**src/rtl/sb3320_run_motor.sv**
```systemverilog
// Line-follow and node-turn motor controller: debounced 3-bit line sensing,
// steering PWM, halt at nodes and commanded straight/left/right/U-turn manoeuvres.
module sb3320_run_motor #(
    parameter int unsigned PWM_PERIOD   = 50000,
    parameter int unsigned DUTY_FWD     = 35000,
    parameter int unsigned DUTY_TURN    = 30000,
    parameter int unsigned DEBOUNCE_CYC = 2500,
    parameter int unsigned CLEAR_CYC    = 12500000,
    parameter int unsigned TURN_TIMEOUT = 150000000
) (
    input  logic       clk_50,
    input  logic       rst_n,
    input  logic       sensor_l,
    input  logic       sensor_m,
    input  logic       sensor_r,
    input  logic       turn_start,
    input  logic [2:0] turn_dir,
    output logic [2:0] turn,
    output logic       l_motor,
    output logic       r_motor,
    output logic       gndl,
    output logic       motor_stopped,
    output logic       turn_done
);

    localparam int unsigned PW   = $clog2(PWM_PERIOD);
    localparam int unsigned DW   = $clog2(PWM_PERIOD + 1);
    localparam int unsigned DBW  = $clog2(DEBOUNCE_CYC + 1);
    localparam int unsigned TMAX = (CLEAR_CYC > TURN_TIMEOUT) ? CLEAR_CYC : TURN_TIMEOUT;
    localparam int unsigned TW   = $clog2(TMAX);

    localparam logic [DW-1:0] C_DUTY_FWD  = DW'(DUTY_FWD);
    localparam logic [DW-1:0] C_DUTY_TURN = DW'(DUTY_TURN);

    localparam logic [2:0] DIR_FWD   = 3'b001;
    localparam logic [2:0] DIR_LEFT  = 3'b010;
    localparam logic [2:0] DIR_RIGHT = 3'b011;
    localparam logic [2:0] DIR_XTRM  = 3'b100;

    localparam logic [2:0] TURN_STOP  = 3'b000;
    localparam logic [2:0] TURN_FWD   = 3'b001;
    localparam logic [2:0] TURN_LEFT  = 3'b010;
    localparam logic [2:0] TURN_RIGHT = 3'b011;

    typedef enum logic [2:0] {
        ST_FOLLOW,
        ST_HALT,
        ST_CLEAR,
        ST_SEEK,
        ST_DONE
    } state_t;

    state_t           r_state;
    state_t           w_state_nxt;
    logic [2:0]       r_sync1;
    logic [2:0]       r_sync2;
    logic [2:0]       r_cand;
    logic [2:0]       r_pat;
    logic [2:0]       r_last_ns;
    logic [2:0]       r_dir;
    logic [DBW-1:0]   r_db_cnt;
    logic [PW-1:0]    r_pwm;
    logic [TW-1:0]    r_timer;
    logic             r_mask;
    logic             r_halt_arm;
    logic             r_phase;
    logic             r_l_motor;
    logic             r_r_motor;
    logic             r_gndl;
    logic             r_stopped;
    logic             r_done;

    logic             w_stable;
    logic             w_accept;
    logic [2:0]       w_class;
    logic [2:0]       w_dir_eff;
    logic [DW-1:0]    w_duty_l;
    logic [DW-1:0]    w_duty_r;
    logic             w_gndl;
    logic             w_stopped;
    logic             w_done;

    assign w_stable = (r_db_cnt == DBW'(DEBOUNCE_CYC));
    assign w_accept = turn_start && (r_state == ST_HALT) && r_halt_arm;

    always_ff @(posedge clk_50 or negedge rst_n) begin
        if (!rst_n) begin
            r_sync1  <= '0;
            r_sync2  <= '0;
            r_cand   <= '0;
            r_pat    <= '0;
            r_db_cnt <= '0;
        end else begin
            r_sync1 <= {sensor_l, sensor_m, sensor_r};
            r_sync2 <= r_sync1;
            if (r_sync2 != r_cand) begin
                r_cand   <= r_sync2;
                r_db_cnt <= DBW'(1);
            end else if (!w_stable) begin
                r_db_cnt <= r_db_cnt + 1'b1;
            end
            if (w_stable) begin
                r_pat <= r_cand;
            end
        end
    end

    // Line lost (000) falls back to the last non-stop classification.
    always_comb begin
        w_class = r_last_ns;
        case (r_pat)
            3'b010, 3'b101: w_class = TURN_FWD;
            3'b100, 3'b110: w_class = TURN_LEFT;
            3'b001, 3'b011: w_class = TURN_RIGHT;
            3'b111:         w_class = TURN_STOP;
            default:        w_class = r_last_ns;
        endcase
    end

    assign turn = w_class;

    always_ff @(posedge clk_50 or negedge rst_n) begin
        if (!rst_n) begin
            r_last_ns <= TURN_FWD;
        end else if (w_class != TURN_STOP) begin
            r_last_ns <= w_class;
        end
    end

    always_ff @(posedge clk_50 or negedge rst_n) begin
        if (!rst_n) begin
            r_state <= ST_FOLLOW;
        end else begin
            r_state <= w_state_nxt;
        end
    end

    always_comb begin
        w_state_nxt = r_state;
        case (r_state)
            ST_FOLLOW: begin
                if (w_class == TURN_STOP && !r_mask) begin
                    w_state_nxt = ST_HALT;
                end
            end
            ST_HALT: begin
                if (w_accept) begin
                    case (turn_dir)
                        DIR_FWD, DIR_LEFT, DIR_RIGHT: w_state_nxt = ST_CLEAR;
                        DIR_XTRM:                     w_state_nxt = ST_SEEK;
                        default:                      w_state_nxt = ST_HALT;
                    endcase
                end
            end
            ST_CLEAR: begin
                if (r_timer == TW'(CLEAR_CYC - 1)) begin
                    w_state_nxt = (r_dir == DIR_FWD) ? ST_DONE : ST_SEEK;
                end
            end
            ST_SEEK: begin
                if (r_timer == TW'(TURN_TIMEOUT - 1) || (r_phase && r_pat[1])) begin
                    w_state_nxt = ST_DONE;
                end
            end
            ST_DONE:   w_state_nxt = ST_FOLLOW;
            default:   w_state_nxt = ST_FOLLOW;
        endcase
    end

    // Outputs are decoded from the next state so the registered drive changes on the
    // same edge as the state, keeping halt latency to one cycle after adoption.
    assign w_dir_eff = (r_state == ST_HALT) ? turn_dir : r_dir;

    always_comb begin
        w_duty_l  = '0;
        w_duty_r  = '0;
        w_gndl    = 1'b0;
        w_stopped = 1'b0;
        w_done    = 1'b0;
        case (w_state_nxt)
            ST_FOLLOW: begin
                case (w_class)
                    TURN_LEFT:  w_duty_r = C_DUTY_FWD;
                    TURN_RIGHT: w_duty_l = C_DUTY_FWD;
                    default: begin
                        w_duty_l = C_DUTY_FWD;
                        w_duty_r = C_DUTY_FWD;
                    end
                endcase
            end
            ST_HALT:  w_stopped = 1'b1;
            ST_CLEAR: begin
                w_duty_l = C_DUTY_FWD;
                w_duty_r = C_DUTY_FWD;
            end
            ST_SEEK: begin
                case (w_dir_eff)
                    DIR_LEFT:  w_duty_r = C_DUTY_TURN;
                    DIR_RIGHT: w_duty_l = C_DUTY_TURN;
                    DIR_XTRM: begin
                        w_duty_l = C_DUTY_TURN;
                        w_duty_r = C_DUTY_TURN;
                        w_gndl   = 1'b1;
                    end
                    default: ;
                endcase
            end
            ST_DONE:  w_done = 1'b1;
            default: ;
        endcase
    end

    always_ff @(posedge clk_50 or negedge rst_n) begin
        if (!rst_n) begin
            r_dir      <= '0;
            r_timer    <= '0;
            r_mask     <= 1'b0;
            r_halt_arm <= 1'b0;
            r_phase    <= 1'b0;
        end else begin
            r_halt_arm <= (r_state == ST_HALT);
            if (w_accept) begin
                r_dir <= turn_dir;
            end
            if (w_state_nxt != r_state) begin
                r_timer <= '0;
            end else if (r_state == ST_CLEAR || r_state == ST_SEEK) begin
                r_timer <= r_timer + 1'b1;
            end
            // Mask node detection after a manoeuvre until the node pattern is gone.
            if (r_state == ST_DONE) begin
                r_mask <= 1'b1;
            end else if (r_pat != 3'b111) begin
                r_mask <= 1'b0;
            end
            if (r_state != ST_SEEK) begin
                r_phase <= 1'b0;
            end else if (!r_pat[1]) begin
                r_phase <= 1'b1;
            end
        end
    end

    always_ff @(posedge clk_50 or negedge rst_n) begin
        if (!rst_n) begin
            r_pwm     <= '0;
            r_l_motor <= 1'b0;
            r_r_motor <= 1'b0;
            r_gndl    <= 1'b0;
            r_stopped <= 1'b0;
            r_done    <= 1'b0;
        end else begin
            if (r_pwm == PW'(PWM_PERIOD - 1)) begin
                r_pwm <= '0;
            end else begin
                r_pwm <= r_pwm + 1'b1;
            end
            r_l_motor <= (DW'(r_pwm) < w_duty_l);
            r_r_motor <= (DW'(r_pwm) < w_duty_r);
            r_gndl    <= w_gndl;
            r_stopped <= w_stopped;
            r_done    <= w_done;
        end
    end

    assign l_motor       = r_l_motor;
    assign r_motor       = r_r_motor;
    assign gndl          = r_gndl;
    assign motor_stopped = r_stopped;
    assign turn_done     = r_done;

endmodule

```
**config.mk**
```make
export PLATFORM = asap7
export DESIGN_NAME = sb3320_run_motor
export DESIGN_NICKNAME = d
export VERILOG_FILES = /design/src/rtl/sb3320_run_motor.sv
export SDC_FILE = /design/constraint.sdc
export NUM_CORES = 1
export LEC_CHECK = 0
export BUFFER_PORTS_ARGS = -buffer_cell BUFx2_ASAP7_75t_R
export CORE_ASPECT_RATIO = 1.4
export CORE_MARGIN = 1.5
export CORE_UTILIZATION = 50
export CORNER = WC
export DETAILED_ROUTE_END_ITERATION = 6
export PLACE_DENSITY = 0.69
export SYNTH_ARGS = -nofsm -noshare
export SYNTH_HDL_FRONTEND = slang
export SYNTH_SLANG_ARGS = --single-unit
export TNS_END_PERCENT = 100
```
**constraint.sdc**
```tcl
# times in ps, capacitances in fF
create_clock -name clk_50 -period 1710 [get_ports clk_50]
set_input_delay 85.5 -clock clk_50 [delete_from_list [all_inputs] [get_ports clk_50]]
set_output_delay 85.5 -clock clk_50 [all_outputs]
set_load 2 [all_outputs]
```
==> summary.md, run 1 <==
| Metric | Value |
|---|---|
| # H-tree levels | 3 |
| Fill count | ~660 |
| RSZ-0062 raised after global routing | no |
| Status | complete, no violations |
| Inserted Clock Buffers | 9 |
| ANT cells | 0 |
| Final HPWL DP | approximately 840 um |
| Area share of the largest cell type after synthesis | a little under 50% |
| Leak | ~760 nW |
| Crit path capture type | register |
| Nets@finish | roughly 560 |
| Core Box Area | between 100 and 150 um^2 |
| CTS resizes | 0 |
| Crit-path max FO | 11 |
| M2 WL | between 300 and 400 um |
| Max incr delay on CP | around 150 ps |
| CP delay by family, top | simple AND/OR/NAND/NOR gates |
| Die width | 12.7 um |
| Clock Skew | approximately 7.7 ps |
| CP Data Required Time | ~1800 ps |
| Area growth, synth to finish | 13.8% |
| Slew HR | between 30 and 40% |
| M3 WL | 654 um |
| Synth area leaders | DFFASRHQNx1 48%, NAND2x1 6.1%, AND3x1 6.0%, OR3x1 4.9%, INVx1 3.7% |
| Routability cong. | 0.518 |
| Cell variety after synth | 33 |
| First-pass GRT wire length | 1890 um |
| Die area | 211 um^2 |
| Clk sinks | 84 |
| Ys Warns | 1 |
| DR WL/cell | 1.70 um |
| Sequential fraction of the synthesis area | between 40% and 50% |
| Buf/Inv on CP | 0 |
| Vias | between 4000 and 5000 |
| Final Total Pwr | ~0.063 mW |
| WP data arrival | 850 ps |
| #FFs+latches synth | 84 |
| HP Class | in2reg |
| Pwr/cell area | 841 mW/mm^2 |
| Max-Cap Viols | 0 |
| Post-synth top flop | DFFASRHQNx1 |
| Syn avg cell area | around 0.15 um^2 |
| CP Launch Type | register |
| CP cell instances | OR4x1 > OR3x1 > OR4x1 > OR3x1 > OR3x1 > OR3x1 > OR3x1 > OAI21x1 > AND3x2 |
| Synth top cells by count | 84 x DFFASRHQNx1, 55 x INVx1, 46 x NAND2x1 |
| FMAX | between 1 and 1.5 GHz |
| Die H | 16.6 um |
| Num ports | 17 |
| GRT overflow | 0 |
| Crit path kind | reg2reg |
| M4 wire len | 54 um |
| Skew-Pair Late Insertion Delay | just under 100 ps |
| Final WL | 1120 um |
| Syn Inst Count | approximately 450 |
| Async set-or-reset flop fraction in the synthesized netlist | 100% |
| FP Rows | 49 |
| Vias/cell | between 6 and 7 |
| Cell with the most instances after synthesis | DFFASRHQNx1 |
| Port Buffer Count | 16 |
| Final TNS setup | 0 ps |
| Final min period | 780 ps |
| Critical path's slowest cell | DFFASRHQNx1 |
| Count of final hold-check violations | 0 |
| Period utilization | 45.6% |
| Final-report max-slew violation count | 0 |
| CP dominant cell by count | OR3x1 |
| Ratio of cells with drive above 1 in the final layout | between 20 and 25% |
| Vias in the first global route | 4174 |
| Remaining routing DRC violations | 0 |
| Final antenna-violating net count | 0 |
| Final setup violation count | 0 |
| Synthesized area | ~66 um^2 |
| DRT Pass-1 Iters | 3 |
| Largest net degree at the start of global routing | 60 |
| Peak supply drop | 0.000385 V |
| Starting DRT DRC Count | slightly below 100 |
| Clock tree from TritonCTS | built |
| Max Root-Sink Buffers | 2 |
| Reg clk slew, reported paths | about 42 ps |
| Starting density of the core | 51.5% |
| Root buffer cell | BUFx4 |
| Slew @ Worst Pin | roughly 220 ps |
| GRT Total Usage | 6.66% |
| Post-CTS setup buffer count | 0 |
| Most area-hungry cell type in the Yosys netlist | DFFASRHQNx1 |
metrics by stage:
step / area, um^2 / worst slack, ps / utilization [%] / hold slack, ps / std cells
floorplan: 69.5 / 1006 / - / 42.7 / 537
global placement: 72.5 / 951 / 56.7 / 67.6 / 637
detailed placement: 72.5 / 939 / 56.7 / 68.0 / 637
CTS: 75.0 / 932 / 58.6 / 7.69 / 656
global route: 75.0 / 911 / 58.6 / 3.17 / 656
finish: 75.0 / 930 / 58.6 / 9.60 / 656
path summary, 6_finish.rpt:
kind                            startpoint     endpoint  slack, ps  cells past startpoint
worst max-delay path            r_state[1]  r_timer[26]        930                      9
worst min-delay path              sensor_l   r_sync1[2]         10                      2
worst max register to register  r_state[1]  r_timer[26]        930                      9
worst min register to register  r_sync1[2]   r_sync2[2]         67                      1
max in group asynchronous            rst_n     r_dir[2]       1493                      2
min in group asynchronous            rst_n  r_db_cnt[3]         25                      1
final cells by class:
type	instances	area, um^2	share of cell area, %
clock buffer	11	1.33	1.77
multi-input combinational	298	30.4	40.6
clock inverter	5	0.889	1.19
timing repair buffer	21	1.56	2.08
tap	98	2.86	3.81
inverter	55	2.41	3.21
sequential	84	31.8	42.5
tie	84	3.67	4.90
layout by cell type (no fill, tap or decap), types with 6 or more instances in the layout:
cell	synthesis	final
OR4x1	20	20
OAI21x1	12	12
OR2x2	21	21
XOR2x2	14	14
TIEHIx1	1	84
BUFx4	0	10
AND2x2	18	18
NAND2x1	46	46
AND3x1	45	45
AND4x1	12	12
BUFx2	15	20
OA21x2	10	10
AO21x1	14	14
INVx1	55	55
XNOR2x2	8	8
NOR2x1	9	9
DFFASRHQNx1	84	84
OR5x1	6	6
OR3x1	37	37
state kept, by name, summed over array words and instances, names as in the netlist:
signal         cells
r_halt_arm         1
r_pat              3
r_timer           28
r_mask             1
r_db_cnt          12
r_state            2
r_phase            1
r_sync2            3
r_pwm             16
turn_done          1
r_motor            1
r_sync1            3
r_cand             3
gndl               1
l_motor            1
motor_stopped      1
r_last_ns          3
r_dir              3
power breakdown:
| group | switching [mW] | leakage, nW | internal, mW |
|---|---|---|---|
| combinational | 0.00273 | 560 | 0.00134 |
| clock | 0.0167 | 31.0 | 0.0126 |
| sequential | 0.000406 | 173 | 0.0284 |
per-layer routing:
layer | up-vias | part of all wire, % | GRT usage [%]
M7 | - | 0 | 0
M6 | 0 | 0 | 0
M5 | 0 | 2.4 | 1.93
M4 | 28 | 4.8 | 1.53
M3 | 160 | 58 | 15.7
M2 | 2463 | 34 | 12.8
M1 | 1663 | - | -
logic make-up after synthesis:
kind of cell / share of synthesized area, %
xor gates and xnor gates: 5.62
and+or+nand+nor: 30.3
DFF: 48.3
buffers and inverters: 5.44
AOI/OAI and AO/OA: 10.2
other: 0.0664
worst register-to-register path, delay by kind of cell (launching register included):
family | cells | stage delay (ps)
compound gates | 1 | 23
simple gates | 8 | 582
flops | 1 | 149
what timing repair did:
action | CTS | global route
hold endpoints to repair | 3 | 0
hold buffers | 3 | 0
setup endpoints to repair | 0 | 0
No activity file was read; power rests on OpenSTA's default activity.
==> run 2, diff against run 1 <==
- ABC_AREA: unset -> 1
- PLACE_DENSITY: 0.69 -> 0.71
- clock period: 1710 -> 650 ps (I/O delays scaled with it)
==> run 2 against run 1 <==
  * Die area rose by 13%
  * Wire length rose by 19%
  * Final area is 18% higher
  * Critical endpoint is now r_motor
  * Largest cell class is now multi-input combinational cells
  * Highest routed layer unchanged
==> summary.md, run 2 <==
| Metric | Value |
|---|---|
| Routability cong. | between 0.5 and 0.6 |
| Final setup violation count | 0 |
| Starting DRT DRC Count | 62 |
| R2R setup slack | ~19 ps |
| FF-to-FF Start | r_pat[1] |
| Area share of the largest cell type after synthesis | 41.4% |
| Final antenna-violating net count | 0 |
| Final WL | roughly 1300 um |
| Port Buffer Count | 16 |
| Syn Inst Count | 576 |
| Ys Warns | 1 |
| First-pass GRT wire length | 2250 um |
| Slew HR | between 20 and 25% |
| Synthesized area | between 70 and 80 um^2 |
| Regs by FF count | r_timer (28), r_pwm (16), r_db_cnt (12) |
| Crit path capture type | register |
| Final Total Pwr | 0.159 mW |
| Most common cell after layout, fill and taps aside | INVx1 |
| GR Util M2 | between 10% and 20% |
| DR WL/cell | 1.61 um |
| Syn avg cell area | about 0.13 um^2 |
| Crit-path max FO | 6 |
| Leak | slightly below 1000 nW |
| Fin worst setup slack | ~19 ps |
| Area growth, synth to finish | 15.4% |
| DP Worst Slack | about 19 ps |
| Status | complete, no violations |
| Async set-or-reset flop fraction in the synthesized netlist | 100% |
| Hold path cells | 4 |
| Starting density of the core | slightly above 50% |
| Largest net degree at the start of global routing | 38 |
| #FFs+latches synth | 84 |
| Die area | between 200 and 250 um^2 |
| FMAX | roughly 1.6 GHz |
| Core Box Area | roughly 150 um^2 |
| Worst-case reg-to-reg path depth | 13 |
| Skew-Pair Late Insertion Delay | 95 ps |
| GRT overflow | 0 |
| Clk sinks | between 80 and 90 |
| Vias in the first global route | 4970 |
| GRT M3 Usage | ~17% |
| HP Class | in2reg |
| GRT Total Usage | ~7.0% |
| Final TNS setup | 0 ps |
| Synth top cells by count | 88 x INVx1, 84 x DFFASRHQNx1, 72 x NAND2x1 |
| Count of final hold-check violations | 0 |
| Max-Cap Viols | 0 |
| Hold Startpoint | turn_dir[2] |
| Die width | between 10 and 15 um |
| Peak supply drop | about 0.00088 V |
| Synth area leaders | DFFASRHQNx1 41%, NAND2x1 8.2%, NOR2x1 8.0%, AND3x1 5.3%, INVx1 5.0% |
| WHS | around 5.0 ps |
| Most area-hungry cell type in the Yosys netlist | DFFASRHQNx1 |
| CP Launch Type | register |
| Reg clk slew, reported paths | a little over 40 ps |
| Post-synth top flop | DFFASRHQNx1 |
| Max Root-Sink Buffers | 2 |
| Final min period | 631 ps |
| Ratio of cells with drive above 1 in the final layout | 19.9% |
| CP Data Required Time | 718 ps |
| Pwr/cell area | 1800 mW/mm^2 |
| Num ports | 17 |
| Fill count | 850 |
| Die H | between 15 and 20 um |
| Sequential fraction of the synthesis area | 41.4% |
| Most frequent cells in the layout | 88 x INVx1, 84 x DFFASRHQNx1, 84 x TIEHIx1, 72 x NAND2x1, 70 x NOR2x1 |
| FP Rows | 53 |
| Final-report max-slew violation count | 0 |
| Max reg flops | 28 |
| Vias/cell | about 6.2 |
| Nets@finish | approximately 720 |
| Root buffer cell | BUFx4 |
| Period utilization | between 90% and 100% |
| Worst R2R End | r_motor |
| Cell variety after synth | 36 |
| Reg with most FFs | r_timer |
| Crit path kind | reg2reg |
| WP data arrival | approximately 700 ps |
| Slew @ Worst Pin | around 250 ps |
| Inserted Clock Buffers | 9 |
| Clock Skew | between 7 and 8 ps |
| Clock tree from TritonCTS | built |
| Final HPWL DP | between 1000 and 1500 um |
| Hold endpoint | r_dir[2] |
| DRT Pass-1 Iters | 4 |
| Cell with the most instances after synthesis | INVx1 |
| Remaining routing DRC violations | 0 |
| # H-tree levels | 3 |
| Vias | between 5000 and 6000 |
| GR Util M4 | under 10% |
| ANT cells | 0 |
| GR peak layer | M3 |
[run 2: repair_timing]
item	CTS	global route
setup buffers	0	7
endpoints found under the hold margin	56	0
hold buffers	16	0
gates resized for setup	0	2
setup endpoints to repair	0	2
[run 2: metrics by stage]
step / instance area, um^2 / cells / util, %
after floorplan: 80.5 / 659 / -
after global placement: 84.9 / 785 / 56.9
after detailed placement: 84.9 / 785 / 56.9
after CTS: 87.9 / 817 / 58.9
after global routing: 88.7 / 824 / 59.5
final: 88.7 / 824 / 59.5
[run 2: cells by family (layout without fill, tap and decap cells)]
logic type                 after synthesis  count (layout)  synth area share, %
buffers and inverters                  108             167                 7.07
and+or+nand+nor                        267             267                 33.6
xor gates and xnor gates                14              14                 2.96
DFF                                     84              84                 41.4
adders and majority gates                4               4                0.683
other                                    1              84               0.0569
AOI/OAI and AO/OA                       98              98                 14.2
[run 2: how the worst max path moves through the flow]
stage              end  startpoint  cells past startpoint
6_report       r_motor    r_pat[1]                     13
3_5_place_dp   r_motor  r_state[0]                     14
3_3_place_gp   r_motor    r_pat[1]                     13
2_1_floorplan  r_motor  r_state[1]                     13
4_1_cts        r_motor  r_state[0]                     14
5_1_grt        r_motor    r_pat[1]                     13
[run 2: area by class of cell]
type / instances / area, um^2 / area share (%)
Multi-Input combinational cell: 383 / 39.7 / 44.8
Sequential cell: 84 / 31.8 / 35.9
Inverter: 99 / 4.51 / 5.08
Timing Repair Buffer: 52 / 4.02 / 4.54
Tie cell: 84 / 3.67 / 4.14
Tap cell: 106 / 3.09 / 3.48
Clock buffer: 10 / 1.09 / 1.23
Clock inverter: 6 / 0.773 / 0.871
[run 2: power by group]
| part | switching [mW] | leakage [nW] | internal (mW) |
|---|---|---|---|
| sequential | 0.000707 | 178 | 0.0760 |
| combinational | 0.00698 | 785 | 0.00284 |
| clock | 0.0440 | 27.5 | 0.0279 |
[run 2: worst max-delay path, cell delays in order, from the launching register on]
cell and delay, ps:
DFFASRHQNx1 122, BUFx6f 43, NAND2x1 18, AOI21x1 34
NAND3x1 60, OAI21x1 37, INVx2 35, AND3x1 61
AOI21x1 46, INVx2 32, NAND2x1 21, NAND3x1 38
NOR3x1 38, NOR2x2 18
[run 2: metal layers]
| layer | wire length (um) | vias to the layer above |
|---|---|---|
| M1 | - | 2025 |
| M6 | 0 | 0 |
| M2 | 448 | 2873 |
| M4 | 68 | 21 |
| M5 | 21 | 0 |
| M3 | 787 | 188 |
| M7 | 0 | - |
==> run 3, diff against run 2 <==
- PLACE_DENSITY: 0.71 -> 0.69
- clock period: 650 -> 690 ps (I/O delays scaled with it)
==> run 3 against run 2 <==
  * Clock power shrank 2%
  * Final area decreased by 0.79%
  * Final cell count decreased by 1.1%
  * Combinational power decreased by 7%
  * Critical endpoint unchanged
  * Largest power group unchanged
==> summary.md, run 3 (synthesized netlist as in run 2, its figures left out) <==
| Metric | Value |
|---|---|
| Status | complete, no violations |
| Max-Cap Viols | 0 |
| Die width | around 13 um |
| Starting DRT DRC Count | 95 |
| Reg clk slew, reported paths | ~43 ps |
| CTS resizes | 0 |
| Num ports | 17 |
| Final setup violation count | 0 |
| Clock tree from TritonCTS | built |
| FMAX | approximately 1.5 GHz |
| Nets@finish | slightly above 700 |
| Crit path capture type | register |
| Routability cong. | 0.527 |
| GRT overflow | 0 |
| Port Buffer Count | 16 |
| Buf/Inv on CP | 1 |
| Peak supply drop | between 0.0009 and 0.001 V |
| CP Data Required Time | about 760 ps |
| Final TNS setup | 0 ps |
| Ratio of cells with drive above 1 in the final layout | a little under a fifth |
| Starting density of the core | between 50% and 60% |
| Leak | between 900 and 1000 nW |
| Inserted Clock Buffers | 9 |
| Hold Startpoint | turn_dir[2] |
| Pwr/cell area | approximately 1700 mW/mm^2 |
| Final antenna-violating net count | 0 |
| FP Rows | between 50 and 60 |
| Max incr delay on CP | about 140 ps |
| Most common cell after layout, fill and taps aside | INVx1 |
| Final WL | 1330 um |
| Period utilization | a little over nine tenths |
| Regs by FF count | r_timer (28), r_pwm (16), r_db_cnt (12) |
| DRT Pass-1 Iters | 4 |
| Root buffer cell | BUFx4 |
| First-pass GRT wire length | 2240 um |
| Max reg flops | 28 |
| RSZ-0062 raised after global routing | no |
| Final Total Pwr | about 0.15 mW |
| Remaining routing DRC violations | 0 |
| Crit path from | r_pat[1] |
| Post-CTS setup buffer count | 0 |
| Final min period | approximately 660 ps |
| Area growth, synth to finish | 14.4% |
| Count of final hold-check violations | 0 |
| Slew @ Worst Pin | approximately 210 ps |
| Crit path kind | reg2reg |
| R2R setup slack | about 34 ps |
| Largest net degree at the start of global routing | 58 |
| Clock Skew | between 7 and 8 ps |
| WP data arrival | around 720 ps |
| Vias in the first global route | 4803 |
| Final HPWL DP | 1060 um |
| CP delay by family, top | simple AND/OR/NAND/NOR gates |
| Clk sinks | 84 |
| DR WL/cell | 1.64 um |
| # H-tree levels | 3 |
| Crit-path max FO | 7 |
| ANT cells | 0 |
| Most frequent cells in the layout | 88 x INVx1, 84 x DFFASRHQNx1, 84 x TIEHIx1, 72 x NAND2x1, 70 x NOR2x1 |
| CP Launch Type | register |
| CP cell instances | INVx3 > NOR2x1 > AOI21x1 > NAND3x1 > OAI21x1 > AOI211x1 > NOR2x2 > XOR2x1 > AOI21x1 > NAND2x1 > NOR3x1 > NOR2x2 |
| GRT Total Usage | ~7% |
| Slew HR | 33.4% |
| Vias | around 5000 |
| Final-report max-slew violation count | 0 |
| Skew-Pair Late Insertion Delay | ~96 ps |
| HP Class | in2reg |
| Die H | roughly 18 um |
| Die area | 238 um^2 |
| Max Root-Sink Buffers | 2 |
| Vias/cell | a little over 6 |
| Critical path's slowest cell | DFFASRHQNx1 |
| Reg with most FFs | r_timer |
| Core Box Area | 149 um^2 |
| FF-to-FF Start | r_pat[1] |
run 3: cell count changes in the layout (fill, tap and decap cells not counted):
cell          change
BUFx3             -4
BUFx2             -3
BUFx6f            -2
INVx3             -2
BUFx8             -1
CKINVDCx6p67      +1
INVx6             +1
INVx8             +1
NAND3x1           +1
NAND3x2           -1
run 3: through the flow:
stage	hold slack [ps]	std cells	util, %	worst slack [ps]	area (um^2)
2_1_floorplan	-8.34	659	-	71.8	80.5
5_1_grt	4.48	815	59.0	1.52	88.0
3_3_place_gp	41.4	784	56.8	51.1	84.8
4_1_cts	6.44	815	59.0	34.4	88.0
3_5_place_dp	41.4	784	56.8	41.3	84.8
6_report	8.11	815	59.0	34.3	88.0
run 3: metal layers:
layer	global-route usage [%]	share of wire [%]	wire, um	up-vias
M6	0	0	0	3
M3	16.7	59	786	150
M4	1.14	4.4	58	18
M1	-	-	-	2009
M2	14.3	35	464	2823
M5	1.68	1.7	23	3
M7	0	0	0	-
run 3: power breakdown:
| group | total (mW) | switching (mW) | internal [mW] |
|---|---|---|---|
| clock network | 0.0705 | 0.0456 | 0.0248 |
| registers | 0.0724 | 0.000648 | 0.0715 |
| logic | 0.00987 | 0.00651 | 0.00260 |
run 3: cell type report:
| class | count | area (um^2) |
|---|---|---|
| clock buffers | 9 | 0.919 |
| clock inverters | 7 | 1.24 |
| fillers | 836 | 61.1 |
| inverters | 99 | 4.51 |
| multi-input cells | 383 | 39.6 |
| flip-flops and latches | 84 | 31.8 |
| well taps | 106 | 3.09 |
| tie cells | 84 | 3.67 |
| repair buffers | 43 | 3.16 |
run 3: what timing repair did:
item,in CTS,in global routing
hold endpoints to repair,63,0
setup endpoints to repair,0,0
hold buffers,15,0
run 3: worst paths after layout:
path / endpoint / cells after the start
max in group asynchronous: r_timer[27] / 4
hold / removal: r_dir[2] / 4
setup reg to reg: r_motor / 12
hold reg to reg: r_sync2[2] / 1
min in group asynchronous: r_pwm[1] / 3
setup / recovery: r_motor / 12
run 3: tightest hold or removal path, cell delays in order:
cell    delay [ps]
BUFx2           23
INVx1           22
NOR2x1          22
AO21x1          29
